### config.mk
export PLATFORM = asap7
export DESIGN_NAME = mul_seq_flat
export DESIGN_NICKNAME = d
export VERILOG_FILES = /design/src/rtl/mul_seq_pkg.sv /design/src/rtl/mul_seq_if.sv /design/src/rtl/mul_seq_alu_port_mux.sv /design/src/rtl/mul_seq.sv /design/src/flat_wrapper.sv
export SDC_FILE = /design/constraint.sdc
export NUM_CORES = 1
export LEC_CHECK = 0
export BUFFER_PORTS_ARGS = -buffer_cell BUFx4_ASAP7_75t_R
export CAP_MARGIN = 0
export CORE_MARGIN = 1
export CORE_UTILIZATION = 45
export CORNER = BC
export DETAILED_ROUTE_END_ITERATION = 12
export PLACE_DENSITY = 0.7
export SETUP_SLACK_MARGIN = 50.0
export SYNTH_ARGS = -nofsm -noshare
export SYNTH_HDL_FRONTEND = slang
export SYNTH_HIERARCHICAL = 1
export SYNTH_MINIMUM_KEEP_SIZE = 0
export SYNTH_SLANG_ARGS = --single-unit
### constraint.sdc
# times in ps, capacitances in fF
create_clock -name clk -period 370 [get_ports clk]
set_input_delay 18.5 -clock clk [delete_from_list [all_inputs] [get_ports clk]]
set_output_delay 18.5 -clock clk [all_outputs]
set_load 1 [all_outputs]
### src/rtl/mul_seq_pkg.sv
// mul_seq_pkg: shared ALU opcode constants and the mul_seq state encoding.
// Imported by the multiply sequencer, its ALU port mux and the ALU bus
// interface.
package mul_seq_pkg;

   localparam logic [2:0] ALU_ADD = 3'b000;
   localparam logic [2:0] ALU_SUB = 3'b001;
   localparam logic [2:0] ALU_AND = 3'b010;
   localparam logic [2:0] ALU_OR  = 3'b011;
   localparam logic [2:0] ALU_XOR = 3'b100;
   localparam logic [2:0] ALU_LUI = 3'b101;
   localparam logic [2:0] ALU_SLL = 3'b110;
   localparam logic [2:0] ALU_SRL = 3'b111;

   typedef enum logic [2:0] {
      IDLE = 3'd0,
      ADD  = 3'd1,
      SHL  = 3'd2,
      SHR  = 3'd3,
      DONE = 3'd4
   } mul_state_t;

endpackage

### src/rtl/mul_seq_if.sv
// mul_seq_if: bus between the multiply sequencer and the shared ALU.
//   aluA/aluB  operands to the ALU inputA/inputB
//   aluOp      ALU opcode
//   aluShamt   ALU shift amount
//   aluOut     combinational ALU result
// master = sequencer side (drives operands), slave = ALU side.
interface mul_seq_if #(
   parameter int WIDTH = 32
);
   logic [WIDTH-1:0] aluA;
   logic [WIDTH-1:0] aluB;
   logic [2:0]       aluOp;
   logic [4:0]       aluShamt;
   logic [WIDTH-1:0] aluOut;

   modport master (
      output aluA, aluB, aluOp, aluShamt,
      input  aluOut
   );

   modport slave (
      input  aluA, aluB, aluOp, aluShamt,
      output aluOut
   );
endinterface

### src/rtl/mul_seq_alu_port_mux.sv
// alu_port_mux: chooses who drives the shared ALU.
//   sel=0 : datapath operands (dpA/dpB/dpOp/dpShamt) pass straight through
//   sel=1 : sequencer operands (seqA/seqB/seqOp/seqShamt)
// Purely combinational.
module alu_port_mux #(
   parameter int WIDTH = 32
) (
   input  logic             sel,
   input  logic [WIDTH-1:0] dpA,
   input  logic [WIDTH-1:0] dpB,
   input  logic [2:0]       dpOp,
   input  logic [4:0]       dpShamt,
   input  logic [WIDTH-1:0] seqA,
   input  logic [WIDTH-1:0] seqB,
   input  logic [2:0]       seqOp,
   input  logic [4:0]       seqShamt,
   output logic [WIDTH-1:0] aluA,
   output logic [WIDTH-1:0] aluB,
   output logic [2:0]       aluOp,
   output logic [4:0]       aluShamt
);
   always_comb begin
      if (sel) begin
         aluA     = seqA;
         aluB     = seqB;
         aluOp    = seqOp;
         aluShamt = seqShamt;
      end else begin
         aluA     = dpA;
         aluB     = dpB;
         aluOp    = dpOp;
         aluShamt = dpShamt;
      end
   end
endmodule

### src/rtl/mul_seq.sv
// mul_seq: multi-cycle unsigned shift-and-add multiplier that borrows the
// CPU's shared ALU. Produces the low WIDTH bits of opA*opB.
//   clk, rst_n        clock, async active-low reset
//   start, opA, opB   request; sampled only when idle
//   busy, stall       high whenever not idle (stall freezes the datapath)
//   done, product     one-cycle completion pulse; product holds until the
//                     next completion
//   dpA/dpB/dpOp/dpShamt  datapath ALU request, passed through when idle
//   alu               ALU bus (master side); sequencer owns it while busy
module mul_seq
   import mul_seq_pkg::*;
#(
   parameter int WIDTH = 32,
   parameter int CNT_W = $clog2(WIDTH)
) (
   input  logic             clk,
   input  logic             rst_n,
   input  logic             start,
   input  logic [WIDTH-1:0] opA,
   input  logic [WIDTH-1:0] opB,
   output logic             busy,
   output logic             done,
   output logic [WIDTH-1:0] product,
   output logic             stall,
   input  logic [WIDTH-1:0] dpA,
   input  logic [WIDTH-1:0] dpB,
   input  logic [2:0]       dpOp,
   input  logic [4:0]       dpShamt,
   mul_seq_if.master        alu
);

   mul_state_t       state, nxt;
   logic [WIDTH-1:0] acc, mc, mp;
   logic [CNT_W-1:0] cnt;

   logic [WIDTH-1:0] seq_a, seq_b;
   logic [2:0]       seq_op;
   logic [4:0]       seq_sh;
   logic [WIDTH-1:0] mux_a, mux_b;
   logic [2:0]       mux_op;
   logic [4:0]       mux_sh;

   // state register
   always_ff @(posedge clk or negedge rst_n) begin
      if (!rst_n) state <= IDLE;
      else        state <= nxt;
   end

   // next state and sequencer-side ALU drive; unused fields stay 0
   always_comb begin
      nxt    = state;
      seq_a  = '0;
      seq_b  = '0;
      seq_op = ALU_ADD;
      seq_sh = '0;
      case (state)
         IDLE: begin
            if (start) begin
               if (opB == '0)  nxt = DONE;
               else if (opB[0]) nxt = ADD;
               else             nxt = SHL;
            end
         end
         ADD: begin
            seq_a  = acc;
            seq_b  = mc;
            seq_op = ALU_ADD;
            nxt    = SHL;
         end
         SHL: begin
            seq_b  = mc;
            seq_op = ALU_SLL;
            seq_sh = 5'd1;
            nxt    = SHR;
         end
         SHR: begin
            seq_b  = mp;
            seq_op = ALU_SRL;
            seq_sh = 5'd1;
            // stop early once no multiplier bits remain
            if (alu.aluOut == '0 || cnt == CNT_W'(WIDTH-1)) nxt = DONE;
            else if (alu.aluOut[0])                          nxt = ADD;
            else                                             nxt = SHL;
         end
         DONE:    nxt = IDLE;
         default: nxt = IDLE;
      endcase
   end

   // working registers and result
   always_ff @(posedge clk or negedge rst_n) begin
      if (!rst_n) begin
         acc     <= '0;
         mc      <= '0;
         mp      <= '0;
         cnt     <= '0;
         product <= '0;
      end else begin
         case (state)
            IDLE: begin
               if (start) begin
                  acc <= '0;
                  mc  <= opA;
                  mp  <= opB;
                  cnt <= '0;
                  // zero multiplier skips every step, so load the result now
                  if (opB == '0) product <= '0;
               end
            end
            ADD: acc <= alu.aluOut;
            SHL: mc  <= alu.aluOut;
            SHR: begin
               mp  <= alu.aluOut;
               cnt <= cnt + 1'b1;
               // acc is already final here: ADD never follows the last SHR
               if (nxt == DONE) product <= acc;
            end
            default: ;
         endcase
      end
   end

   assign busy  = (state != IDLE);
   assign stall = busy;
   assign done  = (state == DONE);

   alu_port_mux #(.WIDTH(WIDTH)) u_mux (
      .sel      (busy),
      .dpA      (dpA),
      .dpB      (dpB),
      .dpOp     (dpOp),
      .dpShamt  (dpShamt),
      .seqA     (seq_a),
      .seqB     (seq_b),
      .seqOp    (seq_op),
      .seqShamt (seq_sh),
      .aluA     (mux_a),
      .aluB     (mux_b),
      .aluOp    (mux_op),
      .aluShamt (mux_sh)
   );

   assign alu.aluA     = mux_a;
   assign alu.aluB     = mux_b;
   assign alu.aluOp    = mux_op;
   assign alu.aluShamt = mux_sh;

endmodule

### src/flat_wrapper.sv
// flat-port wrapper written by rule: the top's interface ports become plain ports
module mul_seq_flat import mul_seq_pkg::*;
#(
   parameter int WIDTH = 32,
   parameter int CNT_W = $clog2(WIDTH)
)
  (clk, rst_n, start, opA, opB, busy, done, product, stall, dpA, dpB, dpOp, dpShamt, alu_aluA, alu_aluB, alu_aluOp, alu_aluShamt, alu_aluOut);
  mul_seq_if #(.WIDTH(WIDTH)) alu_i ();
  input  logic clk;
  input  logic rst_n;
  input  logic start;
  input  logic [WIDTH-1:0] opA;
  input  logic [WIDTH-1:0] opB;
  output logic busy;
  output logic done;
  output logic [WIDTH-1:0] product;
  output logic stall;
  input  logic [WIDTH-1:0] dpA;
  input  logic [WIDTH-1:0] dpB;
  input  logic [2:0] dpOp;
  input  logic [4:0] dpShamt;
  output wire logic [$bits(alu_i.aluA)-1:0] alu_aluA;
  output wire logic [$bits(alu_i.aluB)-1:0] alu_aluB;
  output wire logic [$bits(alu_i.aluOp)-1:0] alu_aluOp;
  output wire logic [$bits(alu_i.aluShamt)-1:0] alu_aluShamt;
  input wire logic [$bits(alu_i.aluOut)-1:0] alu_aluOut;
  assign alu_aluA = alu_i.aluA;
  assign alu_aluB = alu_i.aluB;
  assign alu_aluOp = alu_i.aluOp;
  assign alu_aluShamt = alu_i.aluShamt;
  assign alu_i.aluOut = alu_aluOut;
  mul_seq #(.WIDTH(WIDTH), .CNT_W(CNT_W)) u_core (.clk(clk), .rst_n(rst_n), .start(start), .opA(opA), .opB(opB), .busy(busy), .done(done), .product(product), .stall(stall), .dpA(dpA), .dpB(dpB), .dpOp(dpOp), .dpShamt(dpShamt), .alu(alu_i));
endmodule
======== Word level (Yosys, flattened, before mapping) ========
Index checks and enable logic that the tools add are counted.
Widths: inputs -> output; s select.
cells by class
  add/subtract/negate cells ............... 1
  equal/unequal tests ..................... 9
  multiplexer cells ....................... 26
  reduce and logical (&&, ||, !) cells .... 14
operators by type and width
  kind                 number
  $pmux 32 s2          5
  $mux 32              9
  $logic_not 32->1     2
  $mux 3               4
  $pmux 3 s4           1
  $mux 5               2
  $pmux 5 s2           1
  $eq 3x2->1 const B   2
  $eq 3x3->1 const B   2
  $pmux 3 s2           1
  $reduce_and 2->1     3
  $reduce_bool 2->1    3
  $add 5x1->5 const B  1
  $eq 5x5->1 const B   1
  $mux 2               2
  $ne 2x1->1 const B   2
  $reduce_and 4->1     1
  $reduce_or 2->1      2
  $eq 3x1->1 const B   1
  $logic_not 3->1      1
  $reduce_bool 3->1    1
  $ne 2x2->1 const B   1
  $logic_or 1x1->1     1
  $mux 1               1
storage, ports and cells
  bits in registers ....................... 136
  input port bits ......................... 171
  output and inout port bits .............. 107
  word-level logic and storage cells ...... 56

======== Logic depth before layout (Yosys ltp) ========
Gate-level depths: netlist (run 1).
  depth in word-level cells ............... 7
  depth in mapped cells ................... 9
  gate-level depth less buffers ........... 6

======== Cells and area by module ========
Netlist (run 1), hierarchy kept.
modules (own cells, without submodules)
  module        times used  cells each  area an instance (sq um)  seq. area each (sq um)
  mul_seq       1           744         106.259                   51.555
  alu_port_mux  1           160         15.367                    0.000

======== Least setup slack after synthesis (run 1) ========
No wires, ideal clock.
  kind .................................... register -> output
  start ................................... reg u_core.state[1]
  end ..................................... out alu_aluB[10]
  data arrival time ....................... 214.1 ps
  setup slack ............................. 137.4 ps
  stages on the path, launching flop included .. 9
  buffers on the path ..................... 2
  cells stage by stage .................... DFFASRHQNx1 > INVx1 > AND3x1 > BUFx2 > NOR2x1 > BUFx2 > OAI22x1 > AND2x2 > AO21x1
between the ends
  cells in the longest elaborated chain, start to end .. 4
RTL lines
  what                                             line                        text
  from (decl)                                      mul_seq.sv:32               mul_state_t state, nxt;
  from (signal assigned)                           mul_seq.sv:46               else state <= nxt;
  $eq 3x1->1 / $eq 3x2->1 (equally long branches)  mul_seq.sv:56               case (state)
  $reduce_or 2->1 (no source line)                 n/a
  $pmux 32 s2 (*)                                  mul_seq.sv:56
  via u_core.seq_b[10]                             mul_seq.sv:36               logic [WIDTH-1:0] seq_a, seq_b;
  $mux 32 (*)                                      mul_seq_alu_port_mux.sv:23  if (sel) begin
  to (decl)                                        flat_wrapper.sv:23          output wire logic [$bits(alu_i.aluB)-1:0] alu_aluB;
Mark *: on every way through the listed nets, which the timed path passes. The rest lies on a longest branch.

======== Final worst setup path (run 1) ========
  start ................................... reg u_core.state[0]
  end ..................................... out alu_aluB[0]
between the ends
  cells in the longest elaborated chain, start to end .. 4
RTL lines
  what                                             line
  $eq 3x1->1 / $eq 3x2->1 (equally long branches)  mul_seq.sv:56
  $reduce_or 2->1 (no source line)                 n/a
  $pmux 32 s2                                      mul_seq.sv:56
  $mux 32 (*)                                      mul_seq_alu_port_mux.sv:23
Every way passes the cells marked *; elsewhere a longest branch is shown, timed or not.

==> results of run 1 <==
## cells by family (layout without fill, tap and decap cells)
group / Yosys count / in the layout
and+or+nand+nor: 242 / 242
other: 2 / 140
buffers and inverters: 213 / 619
AOI/OAI and AO/OA: 311 / 311
DFF: 136 / 136
## routing by layer
metal  track usage, %  vias to the layer above  part of all wire (%)
M1                  -                     3995                     -
M2              31.06                     5777                    38
M3              21.56                      866                    43
M4              3.718                      165                    14
M5              3.958                        0                   4.7
M6                  0                        0                     0
M7                  0                        -                     0
## worst max-delay path, delay by kind of cell, from the launching register on
kind            cells  cell delay (ps)
simple gates        2               62
buf+inv             3               62
flops               1               53
compound gates      1               18
## power by group through the flow
stage | Sequential (uW) | Clock, uW | Combinational, uW
floorplan | 941 | 0 | 1730
global placement | 968 | 0 | 2210
detailed placement | 969 | 0 | 2220
CTS | 957 | 535 | 2310
global route | 967 | 553 | 2430
finish | 958 | 536 | 2330
## worst max path at each step
stage | start | end | slack (ps)
5_1_grt | u_core/state[0]$_DFF_PN0_ | alu_aluB[20] | 51
6_report | u_core/state[0]$_DFF_PN0_ | alu_aluB[0] | 53
3_3_place_gp | u_core/state[2]$_DFF_PN0_ | alu_aluB[15] | 99
3_5_place_dp | u_core/state[2]$_DFF_PN0_ | alu_aluB[14] | 97
2_1_floorplan | u_core/state[1]$_DFF_PN0_ | alu_aluB[10] | 137
4_1_cts | u_core/state[1]$_DFF_PN0_ | alu_aluB[9] | 52
## layout make-up
cell class	count	area share [%]
clock buffer	19	2.054
inverter	137	3.571
multi-input combinational	553	33.56
clock inverter	13	0.6818
tie	140	3.580
sequential	136	30.14
timing repair buffer	450	24.37
tap	120	2.046
## cells in the final DEF, fill, tap and decap left out, drive strengths merged
master	synthesis	routed
NOR2	4	4
NAND2	67	67
AND3	3	3
TIELO	1	4
AND2	142	142
OAI21	4	4
DFFASRHQN	136	136
BUF	76	469
AO33	1	1
AO32	33	33
OR3	4	4
OAI22	32	32
AO221	2	2
OR4	10	10
OR2	3	3
OR5	8	8
INV	137	150
TIEHI	1	136
AO21	78	78
AOI21	32	32
OA211	64	64
AND4	1	1
AO22	32	32
OA21	33	33
## sequential cells by signal, summed over array words and instances, names as in the netlist
signal	flops
u_core/acc	32
u_core/cnt	5
u_core/mc	32
u_core/mp	32
u_core/product	32
u_core/state	3
## per-stage QoR
stage	hold slack [ps]	instances
floorplan	1.597	1042
global route	0.1380	1568
global placement	25.55	1375
CTS	0.02690	1563
finish	0.6086	1568
detailed placement	25.53	1375
## what timing repair did
action,CTS,global route
pin swaps,1,0
setup buffers,5,2
gates resized for setup,5,6
setup endpoints to repair,61,59
hold buffers,151,3
endpoints found under the hold margin,119,3
==> metrics.txt, run 1 <==
clock latency on the worst-skew pair=62 ps; Slowest Stage Delay on Critical Path=53 ps; max-slew violation count=0; share of layout cells above drive strength 1=54.21%; Synth Register Bits=136; pre-CTS setup slack=97.10 ps; Flop pwr share=between 20% and 30%; clk buf depth=2; Worst-path clk slew=roughly 12 ps; vias per cell=between 6 and 7; Worst Hold Class=input port to asynchronous set/reset pin; VDD IR max=0.009011 V; DRC violations left=0; largest net degree at the start of global routing=about 120; Slew HR=33.17%; yosys warns=34; area fraction of the dominant cell type after synthesis=42.39%; Fmax=3.155 GHz; first-pass GRT wire length=~5.3 mm; post-route setup slack=53.01 ps; Initial Util=45.89%; WS Path Type=flip-flop to output port; CP max FO=42; Ports=278; register area=slightly above 50 um^2; Synth Area per Inst=between 0.1 and 0.15 um^2; Hold Fails Final Rpt=0; xor/xnor share of the synthesized area=0%; diodes inserted=0; core area=between 200 and 300 um^2; P_leak=0.09344 uW; synthesized instance count=904; Synth async-reset ratio=100.0%; worst path cell trace=AND3x1, INVx4, BUFx12f, AND2x2, AO21x2, BUFx4; TritonCTS clock tree=done; DR WL M3=1.493 mm; reg-to-reg startpoint=u_core/state[0]$_DFF_PN0_; FF-to-FF End=u_core/mp[8]$_DFFE_PN0P_; CP Data Required Time=352 ps; nets=1,606; Total Wirelength=3.442 mm; Tot Pwr=3824 uW; Final Instance Area=~170 um^2; multi-input combinational cell area=57.42 um^2; # setup viols final=0; DP HPWL=2.339 mm; Sw Pwr=1420 uW; Fillers=1,470; Synth-to-Final Area Change=40.65%; final setup TNS=0 ps; remaining antenna violation count=0; area post-placement=around 150 um^2; die width=roughly 18 um; drt initial violations=roughly 250; Die Y=between 15 and 20 um; Port Buffers=277; P per Cell Area=22,360 mW/mm^2; Final Util=64.54%; Reg2Reg Depth=8; Die Footprint=~340 um^2; largest cells by area after synthesis=DFFASRHQNx1, AND2x2, OA211x2; via count=approximately 11k; clock share of power=14.0%; Netlist Area Pre-Place=121.6 um^2; sequential area share after synthesis=between 40% and 50%; Worst Setup End Kind=output port; Synth cell types=29; Max-cap violations=0; FP Rows=60; Net Sw Frac=between 30% and 40%; CTS H-tree lvls=4; Simple-Gate Fraction of Synth Area=17.73%; share of total power in combinational logic=around three fifths; largest family of logic cells by synthesized area=compound AO/OA/AOI/OAI gates; M2 WL=1.297 mm; Yosys top cell by area=DFFASRHQNx1; CTS Sinks=136; adder-cell share of the synthesized area=0%; worst-margin pin slew=213.9 ps; status=complete, no violations; CTS Buf Count=17; P_int=2404 uW; GRT overflow=0; Final Cycle Share=a little under nine tenths; Post-synth top cells=AND2x2, DFFASRHQNx1, INVx1; post-synthesis compound-gate area fraction=29.44%; WL M4=489 um; top-count cell post-synth=AND2x2; 1st-pass router iterations=6; DR WL/cell=2.195 um; vias in the first global route=a little under 10k; overall routing resource usage=12.13%; Top FF cell, synth=DFFASRHQNx1; clock tree root buffer cell=BUFx4; r2r setup slk=approximately 98 ps; Startpoint Class=flip-flop; RSZ-0062 raised after global routing=false; placer congestion estimate=0.5655; Worst path slowest cell=DFFASRHQNx1; Critical Path AT=298 ps; Worst Skew=around 3.3 ps; fin crit period=317.0 ps
(Power assumes the default switching activity.)
==> run 2: changes to the inputs <==
CORE_MARGIN = 1.2   (was 1)
PLACE_DENSITY = 0.72   (was 0.7)
==> run 2 against run 1 <==
- worst setup slack lost 0.53 ps
- clock power grew 1%
- sequential cell count is the same
- global-route usage shrank 0.62 points
- power is essentially flat
- critical path depth grew 1
- combinational power is essentially flat
- die area grew 4.4%
- non-clock buffer count shrank 11
- highest routed layer unchanged
==> metrics.txt, run 2 (synthesized netlist as in run 1, its figures left out) <==
share of layout cells above drive strength 1=53.89% (-0.32 points); commonest non-fill, non-tap cell in the layout=BUFx4; TritonCTS clock tree=done; clock latency on the worst-skew pair=63 ps (about the same); Hold Fails Final Rpt=0 (unchanged); CP max FO=44 (+4.8%); status=complete, no violations; max-slew violation count=0 (unchanged); placed instance count=1,375 (unchanged); commonest non-fill, non-tap cells in the layout=BUFx4, BUFx2, AND2x2, DFFASRHQNx1, TIEHIx1; clk buf depth=2 (unchanged); via count=10.73k (-0.64%); CTS Sinks=136 (unchanged); DR WL/cell=2.221 um (+1.2%); Reg2Reg Depth=6 (-2); Die Y=18.84 um (+2.2%); worst-margin pin slew=201.7 ps (-12.20 ps); Final Cycle Share=85.82% (+0.14 points); Slew HR=36.98% (+3.8 points); M2 WL=1.323 mm (+2.0%); Hold Crit Endpoint=u_core/mp[12]$_DFFE_PN0P_; Startpoint Class=flip-flop; vias in the first global route=9,660 (-2.1%); first-pass GRT wire length=5.285 mm (-0.15%); vias per cell=6.890 (about the same); core area=265.1 um^2 (unchanged); largest net degree at the start of global routing=86 (-25%); WS Path Type=flip-flop to output port; r2r setup slk=100 ps (+2 ps); Worst Setup End Kind=output port; Initial Util=45.89% (unchanged); RSZ-0062 raised after global routing=true; Total Wirelength=3.460 mm (+0.52%); CTS Buf Count=17 (unchanged); fin crit period=317.5 ps (+0.5277 ps); FP Rows=60 (unchanged); P per Cell Area=22,490 mW/mm^2 (+0.59%); P_leak=0.09265 uW (-0.84%); Fmax=3.149 GHz (-0.17%); VDD IR max=0.01020 V (+13%); Ports=278 (unchanged); nets=1,596 (-0.62%); CP Data Required Time=352 ps (about the same); DP HPWL=2.342 mm (+0.13%); GRT overflow=0 (unchanged); diodes inserted=0 (unchanged); Die Footprint=354.9 um^2 (+4.4%); final setup TNS=0 ps (unchanged); WL M4=519 um (+6.1%); pre-CTS setup slack=105.0 ps (+7.905 ps); Synth-to-Final Area Change=39.90%; Tot Pwr=3826 uW (about the same); Critical Path AT=299 ps (about the same); Top Family by Delay on Critical Path=simple AND/OR/NAND/NOR gates; Slowest Stage Delay on Critical Path=52 ps (about the same); 1st-pass router iterations=4 (-2); DRC violations left=0 (unchanged); placer congestion estimate=0.5689 (+0.60%); clock tree root buffer cell=BUFx4; die width=18.84 um (+2.2%); Worst Hold Class=input port to flip-flop; worst hold path stage count=5; WP buf/inv=3 (unchanged); # setup viols final=0 (unchanged); Worst-path clk slew=11 ps (about the same); post-route setup slack=52.48 ps (-0.5277 ps); drt initial violations=242 (-4.7%); Worst path slowest cell=DFFASRHQNx1; remaining antenna violation count=0 (unchanged); Port Buffers=277 (unchanged); overall routing resource usage=11.51% (-0.62 points); worst path cell trace=INVx1, OR3x4, BUFx6f, OAI22x1, AND2x2, AO21x2, BUFx4; Max-cap violations=0 (unchanged); Worst Skew=3.088 ps (-0.2562 ps); hold path startpoint=opB[12]; reg-to-reg startpoint=u_core/state[1]$_DFF_PN0_; CTS H-tree lvls=4 (unchanged); FF-to-FF End=u_core/mc[11]$_DFFE_PN0P_; DR WL M3=1.468 mm (-1.7%); Layout Cells excl Fill=1,558 (-0.64%)
## run 2: cell count changes in the layout (fill, tap and decap cells not counted), moves of 2 or more
cell	previous run	this run
INVx5	5	7
BUFx3	13	11
INVx4	6	3
BUFx2	156	148
## run 2: how the worst max path moves through the flow
| stage | cells after the start | from | endpoint | slack (ps) |
|---|---|---|---|---|
| 6_report | 7 | u_core/state[2]$_DFF_PN0_ | alu_aluB[9] | 52 |
| 5_1_grt | 7 | u_core/state[2]$_DFF_PN0_ | alu_aluB[6] | 50 |
| 3_3_place_gp | 5 | u_core/state[2]$_DFF_PN0_ | u_core/product[13]$_DFFE_PN0P_ | 109 |
| 4_1_cts | 7 | u_core/state[2]$_DFF_PN0_ | alu_aluB[6] | 52 |
| 2_1_floorplan | 8 | u_core/state[1]$_DFF_PN0_ | alu_aluB[10] | 137 |
| 3_5_place_dp | 5 | u_core/state[2]$_DFF_PN0_ | u_core/product[13]$_DFFE_PN0P_ | 105 |
## run 2: layer usage
layer  up-vias  track usage [%]  part of all wire (%)
M7           -                0                     0
M6           0                0                     0
M5           0            3.556                   4.3
M4         154            4.811                    15
M3         902            19.94                    42
M2        5701            28.80                    38
M1        3977                -                     -
## run 2: area by class of cell
cell class	instances	area, um^2
clock buffer	20	3.689
multi-input combinational	554	57.55
tie	140	6.124
clock inverter	12	1.108
tap	120	3.499
fill	1474	94.92
inverter	137	6.051
timing repair buffer	439	40.58
sequential	136	51.55
## run 2: tightest hold or removal path: stages
cell and delay [ps]:
BUFx4 16, NAND2x1 8, OA211x2 17, INVx1 5
OA21x2 11
## run 2: power by group
part           internal [uW]  switching, uW  total, uW
clock                    295            249        544
sequential               796            160        956
combinational           1320           1000       2330
## run 2: metrics by stage
stage                     instance area [um^2]  utilization (%)  hold slack, ps
after global routing                     170.1            64.19         0.08369
after global placement                   154.2            58.17           37.13
after detailed placement                 154.2            58.17           36.00
after floorplan                          127.7                -           1.597
final                                    170.1            64.19          0.6089
after CTS                                169.2            63.84        0.009409
## run 2: timing repair
action / 4_1_cts / 5_1_grt
pin swaps: 0 / 1
cloned: 0 / 1
hold buffers: 140 / 6
setup buffers: 0 / 4
resized for setup: 1 / 2
endpoints found under the setup margin: 21 / 44
endpoints found under the hold margin: 148 / 6
==> run 3: changes to the inputs <==
CELL_PAD_IN_SITES_DETAIL_PLACEMENT = 1   (was not set)
CELL_PAD_IN_SITES_GLOBAL_PLACEMENT = 1   (was not set)
HOLD_SLACK_MARGIN = 8.0   (was not set)
PLACE_DENSITY = not set   (was 0.72)
PLACE_DENSITY_LB_ADDON = 0.1   (was not set)
==> run 3 against run 2 <==
- global-route usage is 1.9 points higher
- non-clock buffer count is 71 higher
- sequential cell count stayed put
- clock power hardly changed
- critical path depth is 1 lower
- register-to-register slack worse by 21 ps
- worst setup slack better by 10 ps
- hold slack better by 7.5 ps
- die area stayed put
- power is 5.6% higher
==> metrics.txt, run 3 (synthesized netlist as in run 1, its figures left out) <==
die width=18.84 um (unchanged); commonest non-fill, non-tap cells in the layout=BUFx4, BUFx2, DFFASRHQNx1, TIEHIx1, INVx1; Fmax=3.251 GHz (+3.2%); clock tree root buffer cell=BUFx4; Synth-to-Final Area Change=44.81%; share of layout cells above drive strength 1=56.03% (+2.1 points); drt initial violations=238 (-1.7%); CTS Buf Count=17 (unchanged); Worst Skew=4.194 ps (+1.107 ps); worst-margin pin slew=299.6 ps (+97.92 ps); CP max FO=74 (+68%); TritonCTS clock tree=done; P_leak=0.09698 uW (+4.7%); P per Cell Area=22,940 mW/mm^2 (+2.0%); DRC violations left=0 (unchanged); final setup TNS=0 ps (unchanged); Hold Fails Final Rpt=0 (unchanged); WL M4=566 um (+9.1%); placer congestion estimate=0.5467 (-3.9%); overall routing resource usage=13.39% (+1.9 points); largest net degree at the start of global routing=101 (+17%); WS Path Type=flip-flop to output port; Die Y=18.84 um (unchanged); Critical Path AT=289 ps (-10 ps); vias per cell=7.045 (+2.3%); GRT overflow=0 (unchanged); RSZ-0062 raised after global routing=false; Die Footprint=354.9 um^2 (unchanged); diodes inserted=0 (unchanged); Reg2Reg Depth=5 (-1); CTS H-tree lvls=4 (unchanged); core area=265.1 um^2 (unchanged); nets=1,666 (+4.4%); 1st-pass router iterations=5 (+1); via count=11.47k (+6.8%); DR WL M3=1.943 mm (+32%); Initial Util=45.89% (unchanged); max-slew violation count=0 (unchanged); clk buf depth=2 (unchanged); Final Cycle Share=83.12% (-2.7 points); CTS Sinks=136 (unchanged); Total Wirelength=4.097 mm (+18%); Slew HR=6.379% (-31 points); Final Instance Area=176.1 um^2 (+3.5%); Worst-path clk slew=13 ps (+2 ps); first-pass GRT wire length=6.102 mm (+15%); Ports=278 (unchanged); vias in the first global route=10.99k (+14%); commonest non-fill, non-tap cell in the layout=BUFx4; Worst Hold Class=input port to asynchronous set/reset pin; DR WL/cell=2.517 um (+13%); DP HPWL=2.492 mm (+6.4%); Max-cap violations=0 (unchanged); fin crit period=307.6 ps (-9.959 ps); Worst Setup End Kind=output port; VDD IR max=0.008850 V (-13%); status=complete, no violations; Startpoint Class=flip-flop; clock latency on the worst-skew pair=62 ps (about the same); # setup viols final=0 (unchanged); remaining antenna violation count=0 (unchanged); Port Buffers=277 (unchanged); M2 WL=1.406 mm (+6.3%); area post-placement=154.0 um^2 (-0.13%); FP Rows=60 (unchanged); CP Data Required Time=352 ps (about the same)
==> run 3: routing by layer <==
layer,up-vias,part of all wire [%],track usage [%]
M2,6208,34,30.85
M3,964,47,25.85
M7,-,0,0
M4,182,14,4.951
M5,0,4.4,4.169
M1,4115,-,-
M6,0,0,0
==> run 3: critical path, stage by stage (launching register included) <==
cell	delay [ps]
DFFASRHQNx1	58
AND3x1	27
INVx2	11
BUFx5	40
AND2x2	34
AO21x2	18
BUFx4	19
==> run 3: path summary, 6_finish.rpt <==
check / start / to / slack (ps)
worst max-delay path: u_core/state[1]$_DFF_PN0_ / alu_aluA[4] / 62
worst min-delay path: rst_n / u_core/mc[25]$_DFFE_PN0P_ / 8
worst max register to register: u_core/state[1]$_DFF_PN0_ / u_core/mc[5]$_DFFE_PN0P_ / 79
worst min register to register: u_core/mc[24]$_DFFE_PN0P_ / u_core/mc[24]$_DFFE_PN0P_ / 42
max in group asynchronous: rst_n / u_core/mc[11]$_DFFE_PN0P_ / 257
min in group clk: opA[9] / u_core/mc[9]$_DFFE_PN0P_ / 9
==> run 3: layout make-up <==
type	count	area, um^2
tie cells	140	6.124
well taps	120	3.499
flip-flops and latches	136	51.55
fillers	2153	88.94
clock inverters	12	1.312
clock buffers	20	3.689
multi-input cells	553	57.88
repair buffers	510	46.01
inverters	137	6.051
==> run 3: stage by stage <==
stage               cells  utilization (%)  setup WS (ps)  hold slack [ps]  total power (uW)
floorplan            1042                -          137.4            1.597              2675
global placement     1374            58.10          119.3            39.19              3193
detailed placement   1374            58.10          117.2            38.51              3215
CTS                  1621            65.90          51.34            8.282              3953
global route         1628            66.45          53.99            8.500              4170
finish               1628            66.45          62.44            8.154              4041
==> run 3: where the power goes <==
part           internal, uW  switching (uW)  leakage, uW
Combinational          1440            1090       0.0774
Sequential              797             162       0.0153
Clock                   295             252      0.00429
Total                  2540            1500       0.0970
==> run 3: repair_timing <==
action | in CTS | in global routing
endpoints found under the setup margin | 1 | 67
hold buffers | 215 | 0
cloned | 0 | 1
setup buffers | 0 | 6
resized for setup | 1 | 19
pin swaps | 0 | 13
endpoints found under the hold margin | 167 | 0
